`src/rtl/conv_loop_ctrl_l1.sv`:
```
// Layer-1 convolution loop sequencer: walks f > x > y > k > j, flags the first and
// last tap of each output pixel, and delays the last-tap flag into an output write strobe.
module conv_loop_ctrl_l1 #(
  parameter int X_MAX    = 29,
  parameter int Y_MAX    = 29,
  parameter int K_MAX    = 2,
  parameter int J_MAX    = 2,
  parameter int F_MAX    = 63,
  parameter int PIPE_LAT = 3
) (
  input  logic       clk,
  input  logic       rst,
  input  logic       start,
  input  logic       stall,
  output logic [4:0] x,
  output logic [4:0] y,
  output logic [1:0] k,
  output logic [1:0] j,
  output logic [5:0] f,
  output logic       idx_vld,
  output logic       acc_clr,
  output logic       acc_last,
  output logic       out_we,
  output logic       busy,
  output logic       done
);

  localparam logic [4:0] X_TOP = 5'(X_MAX);
  localparam logic [4:0] Y_TOP = 5'(Y_MAX);
  localparam logic [1:0] K_TOP = 2'(K_MAX);
  localparam logic [1:0] J_TOP = 2'(J_MAX);
  localparam logic [5:0] F_TOP = 6'(F_MAX);

  typedef enum logic [1:0] {IDLE, RUN, DRAIN, DONE} state_t;

  state_t              state, state_nxt;
  logic [4:0]          x_nxt, y_nxt;
  logic [1:0]          k_nxt, j_nxt;
  logic [5:0]          f_nxt;
  logic [PIPE_LAT-1:0] pipe, pipe_nxt;
  logic                j_last, k_last, y_last, x_last, f_last, tuple_last;

  assign j_last     = (j == J_TOP);
  assign k_last     = (k == K_TOP);
  assign y_last     = (y == Y_TOP);
  assign x_last     = (x == X_TOP);
  assign f_last     = (f == F_TOP);
  assign tuple_last = j_last & k_last & y_last & x_last & f_last;

  assign idx_vld  = (state == RUN) & ~stall;
  assign acc_clr  = idx_vld & (k == 2'd0) & (j == 2'd0);
  assign acc_last = idx_vld & k_last & j_last;
  assign out_we   = pipe[PIPE_LAT-1] & ~stall;
  assign busy     = (state == RUN) | (state == DRAIN);
  assign done     = (state == DONE);

  // Carry chain: every wrap resolves in the accepting cycle, so no bubble at a wrap.
  always_comb begin
    // NOTE: every output of this block gets a default first so no latch is inferred.
    x_nxt = x;
    y_nxt = y;
    k_nxt = k;
    j_nxt = j;
    f_nxt = f;
    if (idx_vld) begin
      j_nxt = j_last ? 2'd0 : j + 2'd1;
      if (j_last) begin
        k_nxt = k_last ? 2'd0 : k + 2'd1;
        if (k_last) begin
          y_nxt = y_last ? 5'd0 : y + 5'd1;
          if (y_last) begin
            x_nxt = x_last ? 5'd0 : x + 5'd1;
            if (x_last) f_nxt = f_last ? 6'd0 : f + 6'd1;
          end
        end
      end
    end
  end

  // The write pipeline moves only on non-stalled cycles, so a stalled out_we is retried, never lost.
  always_comb begin
    pipe_nxt = pipe;
    if (!stall) begin
      pipe_nxt[0] = acc_last;
      for (int i = 1; i < PIPE_LAT; i++) pipe_nxt[i] = pipe[i-1];
    end
  end

  always_comb begin
    state_nxt = state;
    unique case (state)
      IDLE:    if (start) state_nxt = RUN;
      RUN:     if (idx_vld && tuple_last) state_nxt = DRAIN;
      DRAIN:   if (pipe_nxt == '0) state_nxt = DONE;
      DONE:    state_nxt = IDLE;
      default: state_nxt = IDLE;
    endcase
  end

  always_ff @(posedge clk) begin
    // NOTE: sequential state uses non-blocking assignments so all registers update together.
    if (rst) begin
      state <= IDLE;
      x     <= '0;
      y     <= '0;
      k     <= '0;
      j     <= '0;
      f     <= '0;
      pipe  <= '0;
    end else begin
      state <= state_nxt;
      x     <= x_nxt;
      y     <= y_nxt;
      k     <= k_nxt;
      j     <= j_nxt;
      f     <= f_nxt;
      pipe  <= pipe_nxt;
    end
  end

endmodule

```
`config.mk`:
```
export PLATFORM = ihp-sg13g2
export DESIGN_NAME = conv_loop_ctrl_l1
export DESIGN_NICKNAME = d
export VERILOG_FILES = /design/src/rtl/conv_loop_ctrl_l1.sv
export SDC_FILE = /design/constraint.sdc
export NUM_CORES = 1
export LEC_CHECK = 0
export ABC_AREA = 0
export BUFFER_PORTS_ARGS = -buffer_cell sg13g2_buf_4
export CAP_MARGIN = 5
export CORE_AREA = 20 20 85 88
export CTS_CLUSTER_DIAMETER = 40
export DETAILED_ROUTE_END_ITERATION = 7
export DIE_AREA = 0 0 105 108
export PLACE_DENSITY = 0.91
export SETUP_SLACK_MARGIN = 0.4
export SLEW_MARGIN = 20
export SYNTH_ARGS = -nofsm -noshare
export SYNTH_HDL_FRONTEND = slang
export SYNTH_SLANG_ARGS = --single-unit
```
`constraint.sdc`:
```
create_clock -name clk -period 2.6 [get_ports clk]
set_clock_uncertainty 0.1 [all_clocks]
set_input_delay 0 -clock clk [delete_from_list [all_inputs] [get_ports clk]]
set_output_delay 0 -clock clk [all_outputs]
set_load 0.03 [all_outputs]
```
=== Word-level counts from Yosys, hierarchy flattened ===
Index checks and enable logic that the tools add are counted.
Widths: inputs -> output; s select.

* Word-level logic and storage cells: 55
* Bits in registers: 25
* Bits of input ports: 4
* Output and inout bits: 26

* Reduce and logical (&&, ||, !) cells: 10
* Muxes and demuxes: 10
* Equality and inequality tests: 11
* Add/subtract/negate cells: 5
* Bitwise gates (word level): 12

{| class="wikitable"
|+ Operators by type and width
! kind !! number
|-
| $add 5x1->5 const B || 2
|-
| $and 1x1->1 || 10
|-
| $eq 5x5->1 const B || 2
|-
| $mux 2 || 5
|-
| $mux 5 || 2
|-
| $eq 2x2->1 const B || 4
|-
| $pmux 2 s4 || 1
|-
| $add 6x1->6 const B || 1
|-
| $eq 6x6->1 const B || 1
|-
| $logic_not 2->1 || 3
|-
| $mux 6 || 1
|-
| $reduce_and 3->1 || 2
|-
| $reduce_and 5->1 || 1
|-
| $add 2x1->2 const B || 2
|-
| $ne 2x1->1 const B || 2
|-
| $reduce_and 4->1 || 1
|-
| $logic_not 3->1 || 1
|-
| $mux 3 || 1
|-
| $eq 2x1->1 const B || 1
|-
| $ne 2x2->1 const B || 1
|-
| $reduce_and 2->1 || 1
|-
| $logic_and 1x1->1 || 1
|-
| $not 1->1 || 1
|-
| $or 1x1->1 || 1
|}

=== Logic depth before layout (Yosys ltp) ===
Gate-level depths: netlist of the first run.

* Depth in word-level cells: 8
* Mapped depth: 6
* Gate-level depth less buffers: 5

=== Least setup slack after synthesis of the first run ===
Ideal clock, no wire load.

* Path type: flip-flop to flip-flop
* Start: reg j[0]
* End: reg y[4]
* Arrival: 1099 ps
* Period minus slack after synthesis: 1325 ps
* Path buffers: 0
* Library setup time: 126 ps
* Setup slack: 1275 ps
* Stages on the path, launching flop included: 6
* Path through: dfrbpq_1 > nand2b_2 > nor4_2 > nand2_1 > o21ai_1 > a21oi_1

* Cells in the longest elaborated chain, start to end: 2

{| class="wikitable"
|+ RTL lines
! item !! line !! text
|-
| from (decl) || 18 || <nowiki>output logic [1:0] j,</nowiki>
|-
| from (signal assigned) || 115 || <nowiki>j <= j_nxt;</nowiki>
|-
| $eq 2x2->1 || 43 || <nowiki>assign j_last = (j == J_TOP);</nowiki>
|-
| $reduce_and 3->1 (no source line) || n/a ||
|-
| to (signal assigned) || 113 || <nowiki>y <= y_nxt;</nowiki>
|-
| to (decl) || 16 || <nowiki>output logic [4:0] y,</nowiki>
|}

No other way between the ends.
A chain may end at the register's enable or synchronous reset.

=== Worst setup path after layout of the first run ===
Same ends and word-level chain as after synthesis.

==> implementation parameters, run 1 <==
Parameter                              Value

Outcome
  Outcome ... finished clean

Route
  Number of remaining DRC errors ... 0
  Drt total wl ... around 4400 um
  First DRT Iteration DRCs ... 70
  Number of vias per cell after detailed routing ... 5.60
  Total via count after detailed routing ... between 1000 and 1500
  Routed Antenna Nets ... 0
  First drt pass iteration count ... 4
  Routed len/inst ... 21.6 um

Hold path
  Worst hold path class ... in2reg
  Hold path start ... stall

Global routing
  First-pass GRT wire length ... 7190 um
  Antenna violations before repair ... 0
  Remaining global-route overflow ... 0
  All-Layer GR Usage ... approximately 5.8%
  Maximum number of pins on one net before global-route repair ... 9
  Via count of the first global-routing pass ... approximately 1200

Logic synthesis
  Yosys top cell area share ... 50.7%
  Cells after synthesis ... 141
  Post-Synthesis Mean Instance Area ... around 17 um^2
  Distinct cell type count after synthesis ... 32
  Top FF cell, synth ... dfrbpq_1
  Synth warnings ... 1
  Synth Register Bits ... 25
  Netlist area before placement ... 0.00241 mm^2
  Seq/Total Area, Yosys ... 50.7%
  Leading cell types by total area after synthesis ... dfrbpq_1 (51%), a21oi_1 (5.3%), nor2_1 (3.6%)
  Most area-hungry cell type in the Yosys netlist ... dfrbpq_1

Setup path
  Critical Path Source Type ... register
  CP arrival ... 1.49 ns
  WS Path Type ... reg2reg
  Worst flop-to-flop path startpoint ... j[0]$_SDFFE_PP0P_
  Crit path max fanout ... 8
  Crit. End Element ... register
  Worst setup path start ... j[0]$_SDFFE_PP0P_
  Required time of the critical path ... between 2 and 3 ns

Place
  Final estimated routing congestion in global placement ... 0.500
  Final HPWL DP ... 3540 um
  Number of instances in the placed design ... between 150 and 200
  I/O Buffers ... 29
  Post-place instance area ... 0.00299 mm^2

Finish
  Final standard cell utilization of the core ... 74.1%
  Area growth syn-to-layout ... 27.8%
  Count of non-filler cells in the finished layout ... 205
  Net count of the finished layout ... between 200 and 250
  Ant diodes ... 0
  Ratio of cells with drive above 1 in the final layout ... 20.0%
  Total non-filler cell area in the finished layout ... 0.00309 mm^2

Clock network
  Worst skew pair latency ... 0.21 ns
  Clock tree from TritonCTS ... done
  # resized after CTS ... 0
  Sink count of the clock tree ... 25
  TritonCTS buffer count ... 5
  CTS H-tree lvls ... 2
  Clock Tree Root ... buf_2
  Number of buffers inserted for hold repair after clock tree synthesis ... 2
  Count of buffers added by post-CTS timing repair for setup ... 0
  Clock slew at reported path FFs ... 0.08 ns
  Maximum buffer depth of the clock tree ... 2

Die
  Die ar. ... ~0.011 mm^2
  Die extent in y ... approximately 110 um
  Number of top-level design ports ... 30
  Number of well taps ... 0
  Std cell rows ... 17
  Core area ... about 0.0042 mm^2
  Width of the die ... approximately 110 um
  Starting Density ... 58.0%

Power and ir drop
  Leak Pwr ... 0.0844 uW
  Power density of the placed cells ... 219 mW/mm^2
  Maximum vdd drop ... between 2 and 2.5 mV

STA
  Unrepaired setup endpoints after global routing ... false
  # setup viols final ... 0
  Count of final max-slew check failures ... 0
  Post-layout minimum cycle time ... 1.50 ns
  Pins over their fanout limit ... 0
  Share of the clock period used by the worst path ... between 50% and 60%
  Highest clock rate ... 665 MHz
  Total count of hold-check failures in the final report ... 0
  Summed negative setup slack over all endpoints ... 0 ns
  Worst Max-Slew Pin Slew ... 0.326 ns
  Max-Slew Margin vs Limit ... 87.0%

Flow run
  MaxCap Viol Count ... 0
[sequential cells by signal, summed over array words and instances, names as in the netlist]
signal,count
f,6
x,5
y,5
pipe,3
j,2
k,2
state,2
[cell type report]
cell class | count | area (um^2)
flip-flops and latches | 25 | 1220
multi-input cells | 106 | 1100
fillers | 198 | 1080
repair buffers | 37 | 497
tie cells | 25 | 181
clock buffers | 5 | 45.4
inverters | 4 | 21.8
clock inverters | 3 | 16.3
[cells in the final DEF, fill, tap and decap left out, types with 2 or more instances in the layout]
cell type      instances
buf_4                 29
nand4_1                6
and2_1                 3
and4_1                 2
tiehi                 25
a21oi_1               14
nand2b_1               5
xor2_1                 6
nand3_1                5
dfrbpq_1              25
nand2b_2               2
mux2_1                 3
nor4_2                 3
nor3_1                 3
or3_1                  2
and3_1                 2
o21ai_1                8
nand3b_1               3
inv_1                  7
or2_1                  2
nor2_1                12
nand2_1               11
nor2b_1                7
buf_1                  6
dlygate4sd3_1          2
buf_2                  5
xnor2_1                2
[cells by family (layout without fill, tap and decap cells)]
logic type      after synthesis  in the layout  synth area share, %
simple gates                 72             72                 29.8
flops                        25             25                 50.7
compound gates               23             23                 8.71
buf+inv                       9             49                 3.46
xor+xnor                      8              8                 4.81
mux                           3              3                 2.25
other cells                   1             25                0.301
[worst paths after layout]
check                                          end  slack, ns  cells after the start
worst max-delay path             y[4]$_SDFFE_PP0P_       1.10                      6
worst max register to register   y[4]$_SDFFE_PP0P_       1.10                      6
worst min-delay path            pipe[0]$_SDFF_PP0_       0.04                      4
worst min register to register  pipe[2]$_SDFF_PP0_       0.23                      2
[worst max-delay path, stage by stage, from the launching register on]
cell,delay (ns)
dfrbpq_1,0.23
nand2b_2,0.18
nor4_2,0.31
buf_1,0.22
nand2_1,0.11
or3_1,0.15
a21oi_1,0.08
[per-layer routing]
metal / GRT usage (%) / wire length, um
Metal2: 16.0 / 2610
Metal3: 7.93 / 1710
Metal4: 0.125 / 109
Metal5: 0 / 0
[where the power goes]
group | switching, uW | internal, uW | total (uW)
Sequential | 1.91 | 516 | 518
Combinational | 18.7 | 13.3 | 32.0
Clock | 83.0 | 42.2 | 125
[per-stage QoR]
step                      hold WS [ns]  setup WS, ns  power (uW)
after CTS                       0.0230          1.14         680
after detailed placement        0.0487          1.17         559
final                           0.0357          1.10         676
after global routing            0.0379          1.01         693
after floorplan                -0.0343          1.28         549
after global placement          0.0376          1.23         558
[cells in the mapped netlist, types with 4 or more instances]
library cell  count
nand3_1           5
nor2_1           12
xor2_1            6
a21oi_1          14
o21ai_1           8
inv_1             4
nand2b_1          5
nand2_1          11
nand4_1           6
nor2b_1           7
dfrbpq_1         25
No activity file was read; power rests on OpenSTA's default activity.
==> inputs of run 2 (changes only) <==
--- a/config.mk
+++ b/config.mk
@@ -5,14 +5,14 @@
 export SDC_FILE = /design/constraint.sdc
 export NUM_CORES = 1
 export LEC_CHECK = 0
-export ABC_AREA = 0
+export ABC_AREA = 1
 export BUFFER_PORTS_ARGS = -buffer_cell sg13g2_buf_4
 export CAP_MARGIN = 5
-export CORE_AREA = 20 20 85 88
+export CORE_AREA = 20 20 87 90
 export CTS_CLUSTER_DIAMETER = 40
 export DETAILED_ROUTE_END_ITERATION = 7
-export DIE_AREA = 0 0 105 108
-export PLACE_DENSITY = 0.91
+export DIE_AREA = 0 0 107 110
+export PLACE_DENSITY = 0.85
 export SETUP_SLACK_MARGIN = 0.4
 export SLEW_MARGIN = 20
 export SYNTH_ARGS = -nofsm -noshare
==> constraint.sdc (replaced) <==
create_clock -name clk -period 1.48 [get_ports clk]
set_clock_uncertainty 0.1 [all_clocks]
set_input_delay 0 -clock clk [delete_from_list [all_inputs] [get_ports clk]]
set_output_delay 0 -clock clk [all_outputs]
set_load 0.03 [all_outputs]
==> implementation parameters, run 2 <==
Parameter                              Value

Global routing
  Antenna violations before repair ... 0 (unchanged)
  Remaining global-route overflow ... 0 (unchanged)
  Maximum number of pins on one net before global-route repair ... 9 (unchanged)
  All-Layer GR Usage ... 5.75% (was 5.78%)
  Via count of the first global-routing pass ... 1237 (was 1164)
  First-pass GRT wire length ... 7480 um (was 7190 um)

Clock network
  TritonCTS buffer count ... 5 (unchanged)
  Clock Tree Root ... buf_2 (unchanged)
  Maximum buffer depth of the clock tree ... 2 (unchanged)
  Clock slew at reported path FFs ... 0.08 ns (about the same)
  CTS H-tree lvls ... 2 (unchanged)
  Sink count of the clock tree ... 25 (unchanged)
  Clock tree from TritonCTS ... done (unchanged)
  Worst skew pair latency ... 0.20 ns (was 0.21 ns)

Logic synthesis
  Share of synthesized cell area in and, or, nand and nor gates ... 28.8% (was 29.8%)
  Fraction of the mapped netlist area in compound gates ... 9.79% (was 8.71%)
  Most area-hungry cell type in the Yosys netlist ... dfrbpq_1 (unchanged)
  Dominant combinational cell family by area after synthesis ... simple AND/OR/NAND/NOR gates (unchanged)
  Top FF cell, synth ... dfrbpq_1 (unchanged)
  Synth Register Bits ... 25 (unchanged)
  Cells after synthesis ... 157 (was 141)
  Multiplexer area fraction after synthesis ... 0% (was 2.25%)
  Dominant cell by count in the synthesized netlist ... nand2_1 (was dfrbpq_1)
  Yosys top cell area share ... 52.4% (was 50.7%)
  Leading cell types by total area after synthesis ... dfrbpq_1 (52%), nand2_1 (11%), a21oi_1 (7.8%) (was dfrbpq_1 (51%), a21oi_1 (5.3%), nor2_1 (3.6%))
  Synth warnings ... 1 (unchanged)
  Netlist area before placement ... 0.00234 mm^2 (was 0.00241 mm^2)
  Xor and xnor area share after synthesis ... 3.73% (was 4.81%)
  Seq/Total Area, Yosys ... 52.4% (was 50.7%)
  List of most frequent post-synthesis cells ... nand2_1 (36), dfrbpq_1 (25), a21oi_1 (20) (was dfrbpq_1 (25), a21oi_1 (14), nor2_1 (12))
  Post-Synthesis Mean Instance Area ... 14.9 um^2 (was 17.1 um^2)
  Distinct cell type count after synthesis ... 23 (was 32)

Place
  I/O Buffers ... 29 (unchanged)
  Final HPWL DP ... 3380 um (was 3540 um)
  Post-place instance area ... 0.00296 mm^2 (was 0.00299 mm^2)
  Final estimated routing congestion in global placement ... 0.485 (was 0.500)

Route
  Drt total wl ... 4820 um (was 4430 um)
  Total via count after detailed routing ... 1250 (was 1148)
  Number of remaining DRC errors ... 0 (unchanged)
  Routed len/inst ... 19.4 um (was 21.6 um)
  Number of vias per cell after detailed routing ... 5.02 (was 5.60)
  Routed Antenna Nets ... 0 (unchanged)
  First drt pass iteration count ... 4 (unchanged)
  First DRT Iteration DRCs ... 64 (was 70)

Power and ir drop
  Switching fraction of total power ... 15.6% (was 15.3%)
  Leak Pwr ... 0.0791 uW (was 0.0844 uW)
  Power density of the placed cells ... 352 mW/mm^2 (was 219 mW/mm^2)
  Switching power total ... 188 uW (was 104 uW)
  Combinational share of power ... 6.0% (was 4.7%)
  Internal power consumption ... 1020 uW (was 572 uW)
  Reg power frac ... 75.8% (was 76.7%)
  Maximum vdd drop ... 3.57 mV (was 2.33 mV)
  Portion of total power attributed to the clock network ... 18.2% (was 18.5%)

STA
  Highest clock rate ... 834 MHz (was 665 MHz)
  Total count of hold-check failures in the final report ... 0 (unchanged)
  Worst Max-Slew Pin Slew ... 0.191 ns (was 0.326 ns)
  Unrepaired setup endpoints after global routing ... true (was false)
  # setup viols final ... 0 (unchanged)
  Pins over their fanout limit ... 0 (unchanged)
  Summed negative setup slack over all endpoints ... 0 ns (unchanged)
  Share of the clock period used by the worst path ... 81.0% (was 57.8%)
  Max-Slew Margin vs Limit ... 92.4% (was 87.0%)
  Post-layout minimum cycle time ... 1.20 ns (was 1.50 ns)
  Count of final max-slew check failures ... 0 (unchanged)

Die
  Number of top-level design ports ... 30 (unchanged)
  Std cell rows ... 17 (unchanged)
  Die extent in y ... 110 um (was 108 um)
  Core area ... 0.00429 mm^2 (was 0.00416 mm^2)
  Starting Density ... 54.5% (was 58.0%)
  Die ar. ... 0.0118 mm^2 (was 0.0113 mm^2)
  Number of well taps ... 0 (unchanged)
  Width of the die ... 107 um (was 105 um)

Hold path
  Worst hold path class ... in2reg (unchanged)

Finish
  Total non-filler cell area in the finished layout ... 0.00343 mm^2 (was 0.00309 mm^2)
  Ant diodes ... 0 (unchanged)
  Ratio of cells with drive above 1 in the final layout ... 33.3% (was 20.0%)
  Net count of the finished layout ... 252 (was 208)
  Register with the most flip-flops ... f (unchanged)
  Leading cell types in the layout, fill and taps excluded ... nand2_1 (27), buf_4 (27), tiehi (25) (was buf_4 (29), dfrbpq_1 (25), tiehi (25))
  Biggest registers after layout ... f (6), x (5), y (5) (unchanged)
  Area growth syn-to-layout ... 46.7% (was 27.8%)
  Fill cell total of the finished layout ... 179 (was 198)
  Flip-flop count of the largest register after layout ... 6 (unchanged)

Setup path
  Cell-by-cell trace of the critical path ... inv_2 -> nor2_2 -> nand3_1 -> buf_2 -> nor2b_2 -> nand2_2 -> buf_8 -> nand2_1 -> a21oi_1 (was nand2b_2 -> nor4_2 -> buf_1 -> nand2_1 -> or3_1 -> a21oi_1)
  Dominant delay contributor by cell family on the critical path ... simple AND/OR/NAND/NOR gates (unchanged)
  Crit. End Element ... register (unchanged)
  Crit path max fanout ... 5 (was 8)
  Critical-path top delay cell ... dfrbpq_2 (was nor4_2)
  CP arrival ... 1.18 ns (was 1.49 ns)
  Required time of the critical path ... 1.46 ns (was 2.59 ns)
  Critical Path Source Type ... register (unchanged)
  WS Path Type ... reg2reg (unchanged)
  Count of buffering cells on the critical path with inverters included ... 3 (was 1)
  Maximum cell stage delay along the critical path ... 0.22 ns (was 0.31 ns)

Outcome
  Outcome ... finished clean (unchanged)

Flow run
  MaxCap Viol Count ... 0 (unchanged)
## run 2: power groups by stage
stage / clock, uW / combinational [uW] / sequential (uW)
after global routing: 254 / 80.1 / 910
after CTS: 226 / 62.2 / 912
after detailed placement: 0 / 54.1 / 932
after global placement: 0 / 52.6 / 932
after floorplan: 0 / 31.4 / 934
final: 219 / 72.7 / 914
## run 2: final timing paths
path	start	to	slack [ns]	cells after the start
worst min-delay path	stall	j[1]$_SDFFE_PP0P_	0.09	6
worst min register to register	y[4]$_SDFFE_PP0P_	y[4]$_SDFFE_PP0P_	0.22	2
worst max register to register	j[1]$_SDFFE_PP0P_	f[1]$_SDFFE_PP0P_	0.28	9
worst max-delay path	j[1]$_SDFFE_PP0P_	f[1]$_SDFFE_PP0P_	0.28	9
## run 2: what timing repair did
item,in CTS,in global routing
setup buffers,14,12
endpoints found under the hold margin,14,0
endpoints found under the setup margin,20,21
pin swaps,6,6
cloned,0,0
hold buffers,3,0
resized for setup,17,24
## run 2: metal layers
metal   global-route usage [%]  vias up  routed length (um)
Metal4                       0        0                 178
Metal3                    7.93       32                1720
Metal5                       0        -                   0
Metal2                    15.9      533                2930
Metal1                       -      685                   -
## run 2: area by class of cell
| cell class | count | area (um^2) | share of cell area (%) |
|---|---|---|---|
| Clock buffer | 5 | 45.4 | 1.32 |
| Sequential cell | 25 | 1240 | 36.3 |
| Multi-Input combinational cell | 113 | 1090 | 31.8 |
| Inverter | 16 | 105 | 3.07 |
| Tie cell | 25 | 181 | 5.30 |
| Timing Repair Buffer | 62 | 746 | 21.8 |
| Clock inverter | 3 | 16.3 | 0.477 |
## run 2: cells by family (layout without fill, tap and decap cells)
logic type / Yosys count / count (layout)
xor+xnor: 6 / 6
simple gates: 82 / 82
flops: 25 / 25
other cells: 1 / 25
compound gates: 25 / 25
buf+inv: 18 / 86
## run 2: through the flow
stage / total power (uW) / setup WS, ns / util, % / hold WS (ns) / std cells
after global placement: 985 / 0.200 / 69.0 / 0.107 / 212
after floorplan: 965 / 0.0507 / - / -0.0297 / 181
after global routing: 1240 / 0.174 / 79.9 / 0.0926 / 249
after detailed placement: 986 / 0.124 / 69.0 / 0.124 / 212
after CTS: 1200 / 0.300 / 75.7 / 0.0534 / 237
final: 1210 / 0.281 / 79.9 / 0.0891 / 249
## run 2: worst register-to-register path, stage delays in order (launching register included)
cell and delay (ns):
dfrbpq_2 0.22, inv_2 0.04, nor2_2 0.06, nand3_1 0.10, buf_2 0.10, nor2b_2 0.09, nand2_2 0.13, buf_8 0.11
nand2_1 0.05, a21oi_1 0.07
==> inputs of run 3 (changes only) <==
==> constraint.sdc (replaced) <==
create_clock -name clk -period 1.25 [get_ports clk]
set_clock_uncertainty 0.1 [all_clocks]
set_input_delay 0 -clock clk [delete_from_list [all_inputs] [get_ports clk]]
set_output_delay 0 -clock clk [all_outputs]
set_load 0.03 [all_outputs]
==> implementation parameters, run 3 (synthesized netlist as in run 2, its figures left out) <==
Parameter                              Value

Outcome
  Outcome ... finished with violations (was finished clean)
  Violated checks ... negative setup slack

Finish
  Area of combinational cells with multiple inputs ... 0.00112 mm^2 (was 0.00109 mm^2)
  Biggest registers after layout ... f (6), x (5), y (5) (unchanged)
  Net count of the finished layout ... 264 (was 252)
  Register with the most flip-flops ... f (unchanged)
  Leading cell types in the layout, fill and taps excluded ... buf_1 (27), nand2_1 (26), tiehi (25) (was nand2_1 (27), buf_4 (27), tiehi (25))
  Fill cell total of the finished layout ... 145 (was 179)
  Most common cell after layout, fill and taps aside ... buf_1
  Ratio of cells with drive above 1 in the final layout ... 35.2% (was 33.3%)
  Flip-flop count of the largest register after layout ... 6 (unchanged)
  Area growth syn-to-layout ... 59.0% (was 46.7%)
  Ant diodes ... 0 (unchanged)
  Total non-filler cell area in the finished layout ... 0.00371 mm^2 (was 0.00343 mm^2)
  Area taken by flip-flops and latches ... 0.00123 mm^2 (was 0.00124 mm^2)

Global routing
  Remaining global-route overflow ... 0 (unchanged)
  Antenna violations before repair ... 0 (unchanged)
  All-Layer GR Usage ... 6.52% (was 5.75%)
  Maximum number of pins on one net before global-route repair ... 9 (unchanged)
  Via count of the first global-routing pass ... 1300 (was 1237)
  First-pass GRT wire length ... 8370 um (was 7480 um)

Setup path
  Crit path max fanout ... 4 (was 5)
  Worst flop-to-flop path startpoint ... j[1]$_SDFFE_PP0P_ (unchanged)
  CP arrival ... 1.27 ns (was 1.18 ns)
  Count of buffering cells on the critical path with inverters included ... 2 (was 3)
  Critical Path Source Type ... register (unchanged)
  Depth of the worst register-to-register path ... 8 (was 9)
  WS Path Type ... reg2reg (unchanged)
  Required time of the critical path ... 1.24 ns (was 1.46 ns)
  Crit. End Element ... register (unchanged)
  Setup slack of the most critical reg-to-reg path ... -0.02 ns (was 0.28 ns)
  Reg-to-reg critical path endpoint ... state[0]$_SDFFE_PP0P_ (was f[1]$_SDFFE_PP0P_)
  Most frequent CP cell ... nand3_1
  Critical-path top delay cell ... dfrbpq_2 (unchanged)
  Maximum cell stage delay along the critical path ... 0.23 ns (was 0.22 ns)
  Dominant delay contributor by cell family on the critical path ... simple AND/OR/NAND/NOR gates (unchanged)
  Cell-by-cell trace of the critical path ... inv_4 -> nor2_2 -> nand3_1 -> nor2b_2 -> buf_1 -> nand3_1 -> nand2_1 -> a21oi_1 (was inv_2 -> nor2_2 -> nand3_1 -> buf_2 -> nor2b_2 -> nand2_2 -> buf_8 -> nand2_1 -> a21oi_1)

Power and ir drop
  Combinational share of power ... 8.1% (was 6.0%)
  Switching power total ... 237 uW (was 188 uW)
  Power density of the placed cells ... 394 mW/mm^2 (was 352 mW/mm^2)
  Reg power frac ... 73.9% (was 75.8%)
  Leak Pwr ... 0.0708 uW (was 0.0791 uW)
  Portion of total power attributed to the clock network ... 18.0% (was 18.2%)
  Switching fraction of total power ... 16.2% (was 15.6%)
  Maximum vdd drop ... 3.51 mV (was 3.57 mV)
  Internal power consumption ... 1230 uW (was 1020 uW)

Die
  Number of well taps ... 0 (unchanged)
  Core area ... 0.00429 mm^2 (unchanged)
  Die extent in y ... 110 um (unchanged)
  Std cell rows ... 17 (unchanged)
  Number of top-level design ports ... 30 (unchanged)
  Starting Density ... 54.5% (unchanged)
  Die ar. ... 0.0118 mm^2 (unchanged)
  Width of the die ... 107 um (unchanged)

Route
  Number of vias per cell after detailed routing ... 5.46 (was 5.02)
  First DRT Iteration DRCs ... 110 (was 64)
  Total via count after detailed routing ... 1425 (was 1250)
  Routed Antenna Nets ... 0 (unchanged)
  Routed len/inst ... 23.0 um (was 19.4 um)
  Metal2 wire length ... 3630 um (was 2930 um)
  Number of remaining DRC errors ... 0 (unchanged)
  Wire length on Metal4 ... 360 um (was 178 um)
  Metal3 layer wire length in the routed design ... 2010 um (was 1720 um)
  Drt total wl ... 6000 um (was 4820 um)
  First drt pass iteration count ... 4 (unchanged)

Clock network
  TritonCTS buffer count ... 5 (unchanged)
  Clock Tree Root ... buf_2 (unchanged)
  Worst skew pair latency ... 0.21 ns (was 0.20 ns)
  Maximum buffer depth of the clock tree ... 2 (unchanged)
  Clock tree from TritonCTS ... done (unchanged)
  Sink count of the clock tree ... 25 (unchanged)
  CTS H-tree lvls ... 2 (unchanged)
  Clock slew at reported path FFs ... 0.09 ns (was 0.08 ns)

STA
  Total count of hold-check failures in the final report ... 0 (unchanged)
  Final Worst Setup Slack ... -0.0225 ns (was 0.281 ns)
  Share of the clock period used by the worst path ... 102% (was 81.0%)
  Max-Slew Margin vs Limit ... 92.9% (was 92.4%)
  Worst slack on hold paths ... 0.0256 ns (was 0.0891 ns)
  Post-layout minimum cycle time ... 1.27 ns (was 1.20 ns)
  Highest clock rate ... 786 MHz (was 834 MHz)
  Worst Max-Slew Pin Slew ... 0.177 ns (was 0.191 ns)
  Pins over their fanout limit ... 0 (unchanged)
  # setup viols final ... 2 (was 0)
  Count of final max-slew check failures ... 0 (unchanged)
  Unrepaired setup endpoints after global routing ... true (unchanged)

Place
  Final estimated routing congestion in global placement ... 0.494 (was 0.485)
  Post-place instance area ... 0.00302 mm^2 (was 0.00296 mm^2)
  Final HPWL DP ... 3600 um (was 3380 um)
  I/O Buffers ... 29 (unchanged)

Hold path
  Hold path depth ... 3 (was 6)
  Worst Hold Endpoint ... j[1]$_SDFFE_PP0P_ (unchanged)
  Hold path start ... rst (was stall)
  Worst hold path class ... in2reg (unchanged)

Flow run
  MaxCap Viol Count ... 0 (unchanged)
==> run 3: power by group through the flow <==
stage / Sequential [uW] / Clock [uW] / Combinational [uW]
2_1_floorplan: 1110 / 0 / 37.1
3_3_place_gp: 1100 / 0 / 62.8
3_5_place_dp: 1100 / 0 / 64.0
4_1_cts: 1080 / 266 / 84.6
5_1_grt: 1080 / 298 / 126
6_report: 1080 / 263 / 119
==> run 3: metrics by stage <==
step / setup slack (ns) / cells / utilization (%) / TNS [ns] / power [uW]
after floorplan: -0.179 / 181 / - / -2.16 / 1140
after global placement: 0.105 / 220 / 70.4 / 0 / 1170
after CTS: 0.0840 / 252 / 80.4 / 0 / 1430
after global routing: -0.104 / 261 / 86.6 / -0.905 / 1500
after detailed placement: 0.0281 / 220 / 70.4 / 0 / 1170
final: -0.0225 / 261 / 86.6 / -0.0245 / 1460
==> run 3: area by class of cell <==
| type | instances | area share [%] |
|---|---|---|
| multi-input cells | 113 | 30.3 |
| inverters | 16 | 3.18 |
| flip-flops and latches | 25 | 33.2 |
| tie cells | 25 | 4.89 |
| repair buffers | 74 | 26.7 |
| clock inverters | 3 | 0.440 |
| clock buffers | 5 | 1.22 |
==> run 3: how the worst max path moves through the flow <==
stage                     slack (ns)             startpoint  cells past startpoint               endpoint
after global placement          0.10  state[1]$_SDFFE_PP0P_                      6      x[4]$_SDFFE_PP0P_
after floorplan                -0.18  state[0]$_SDFFE_PP0P_                      8      f[3]$_SDFFE_PP0P_
after detailed placement        0.03  state[1]$_SDFFE_PP0P_                      7      f[5]$_SDFFE_PP0P_
final                          -0.02      j[1]$_SDFFE_PP0P_                      8  state[0]$_SDFFE_PP0P_
after CTS                       0.08  state[0]$_SDFFE_PP0P_                      8      f[5]$_SDFFE_PP0P_
after global routing           -0.10      j[1]$_SDFFE_PP0P_                      8  state[0]$_SDFFE_PP0P_
==> run 3: repair_timing <==
action / CTS / global route
pin swaps: 8 / 6
setup buffers: 20 / 8
resized for setup: 34 / 28
hold buffers: 4 / 1
endpoints found under the hold margin: 11 / 2
endpoints found under the setup margin: 27 / 30
==> run 3: worst register-to-register path, stage by stage, from the launching register on <==
cell and delay [ns]:
dfrbpq_2 0.23, inv_4 0.04, nor2_2 0.09, nand3_1 0.16, nor2b_2 0.13, buf_1 0.10
nand3_1 0.15, nand2_1 0.10, a21oi_1 0.06
==> run 3: routing by layer <==
metal   part of all wire (%)  up-vias  track usage [%]
Metal1                     -      708                -
Metal2                    61      633             18.6
Metal3                    33       84             8.38
Metal4                   6.0        0            0.161
Metal5                     0        -                0
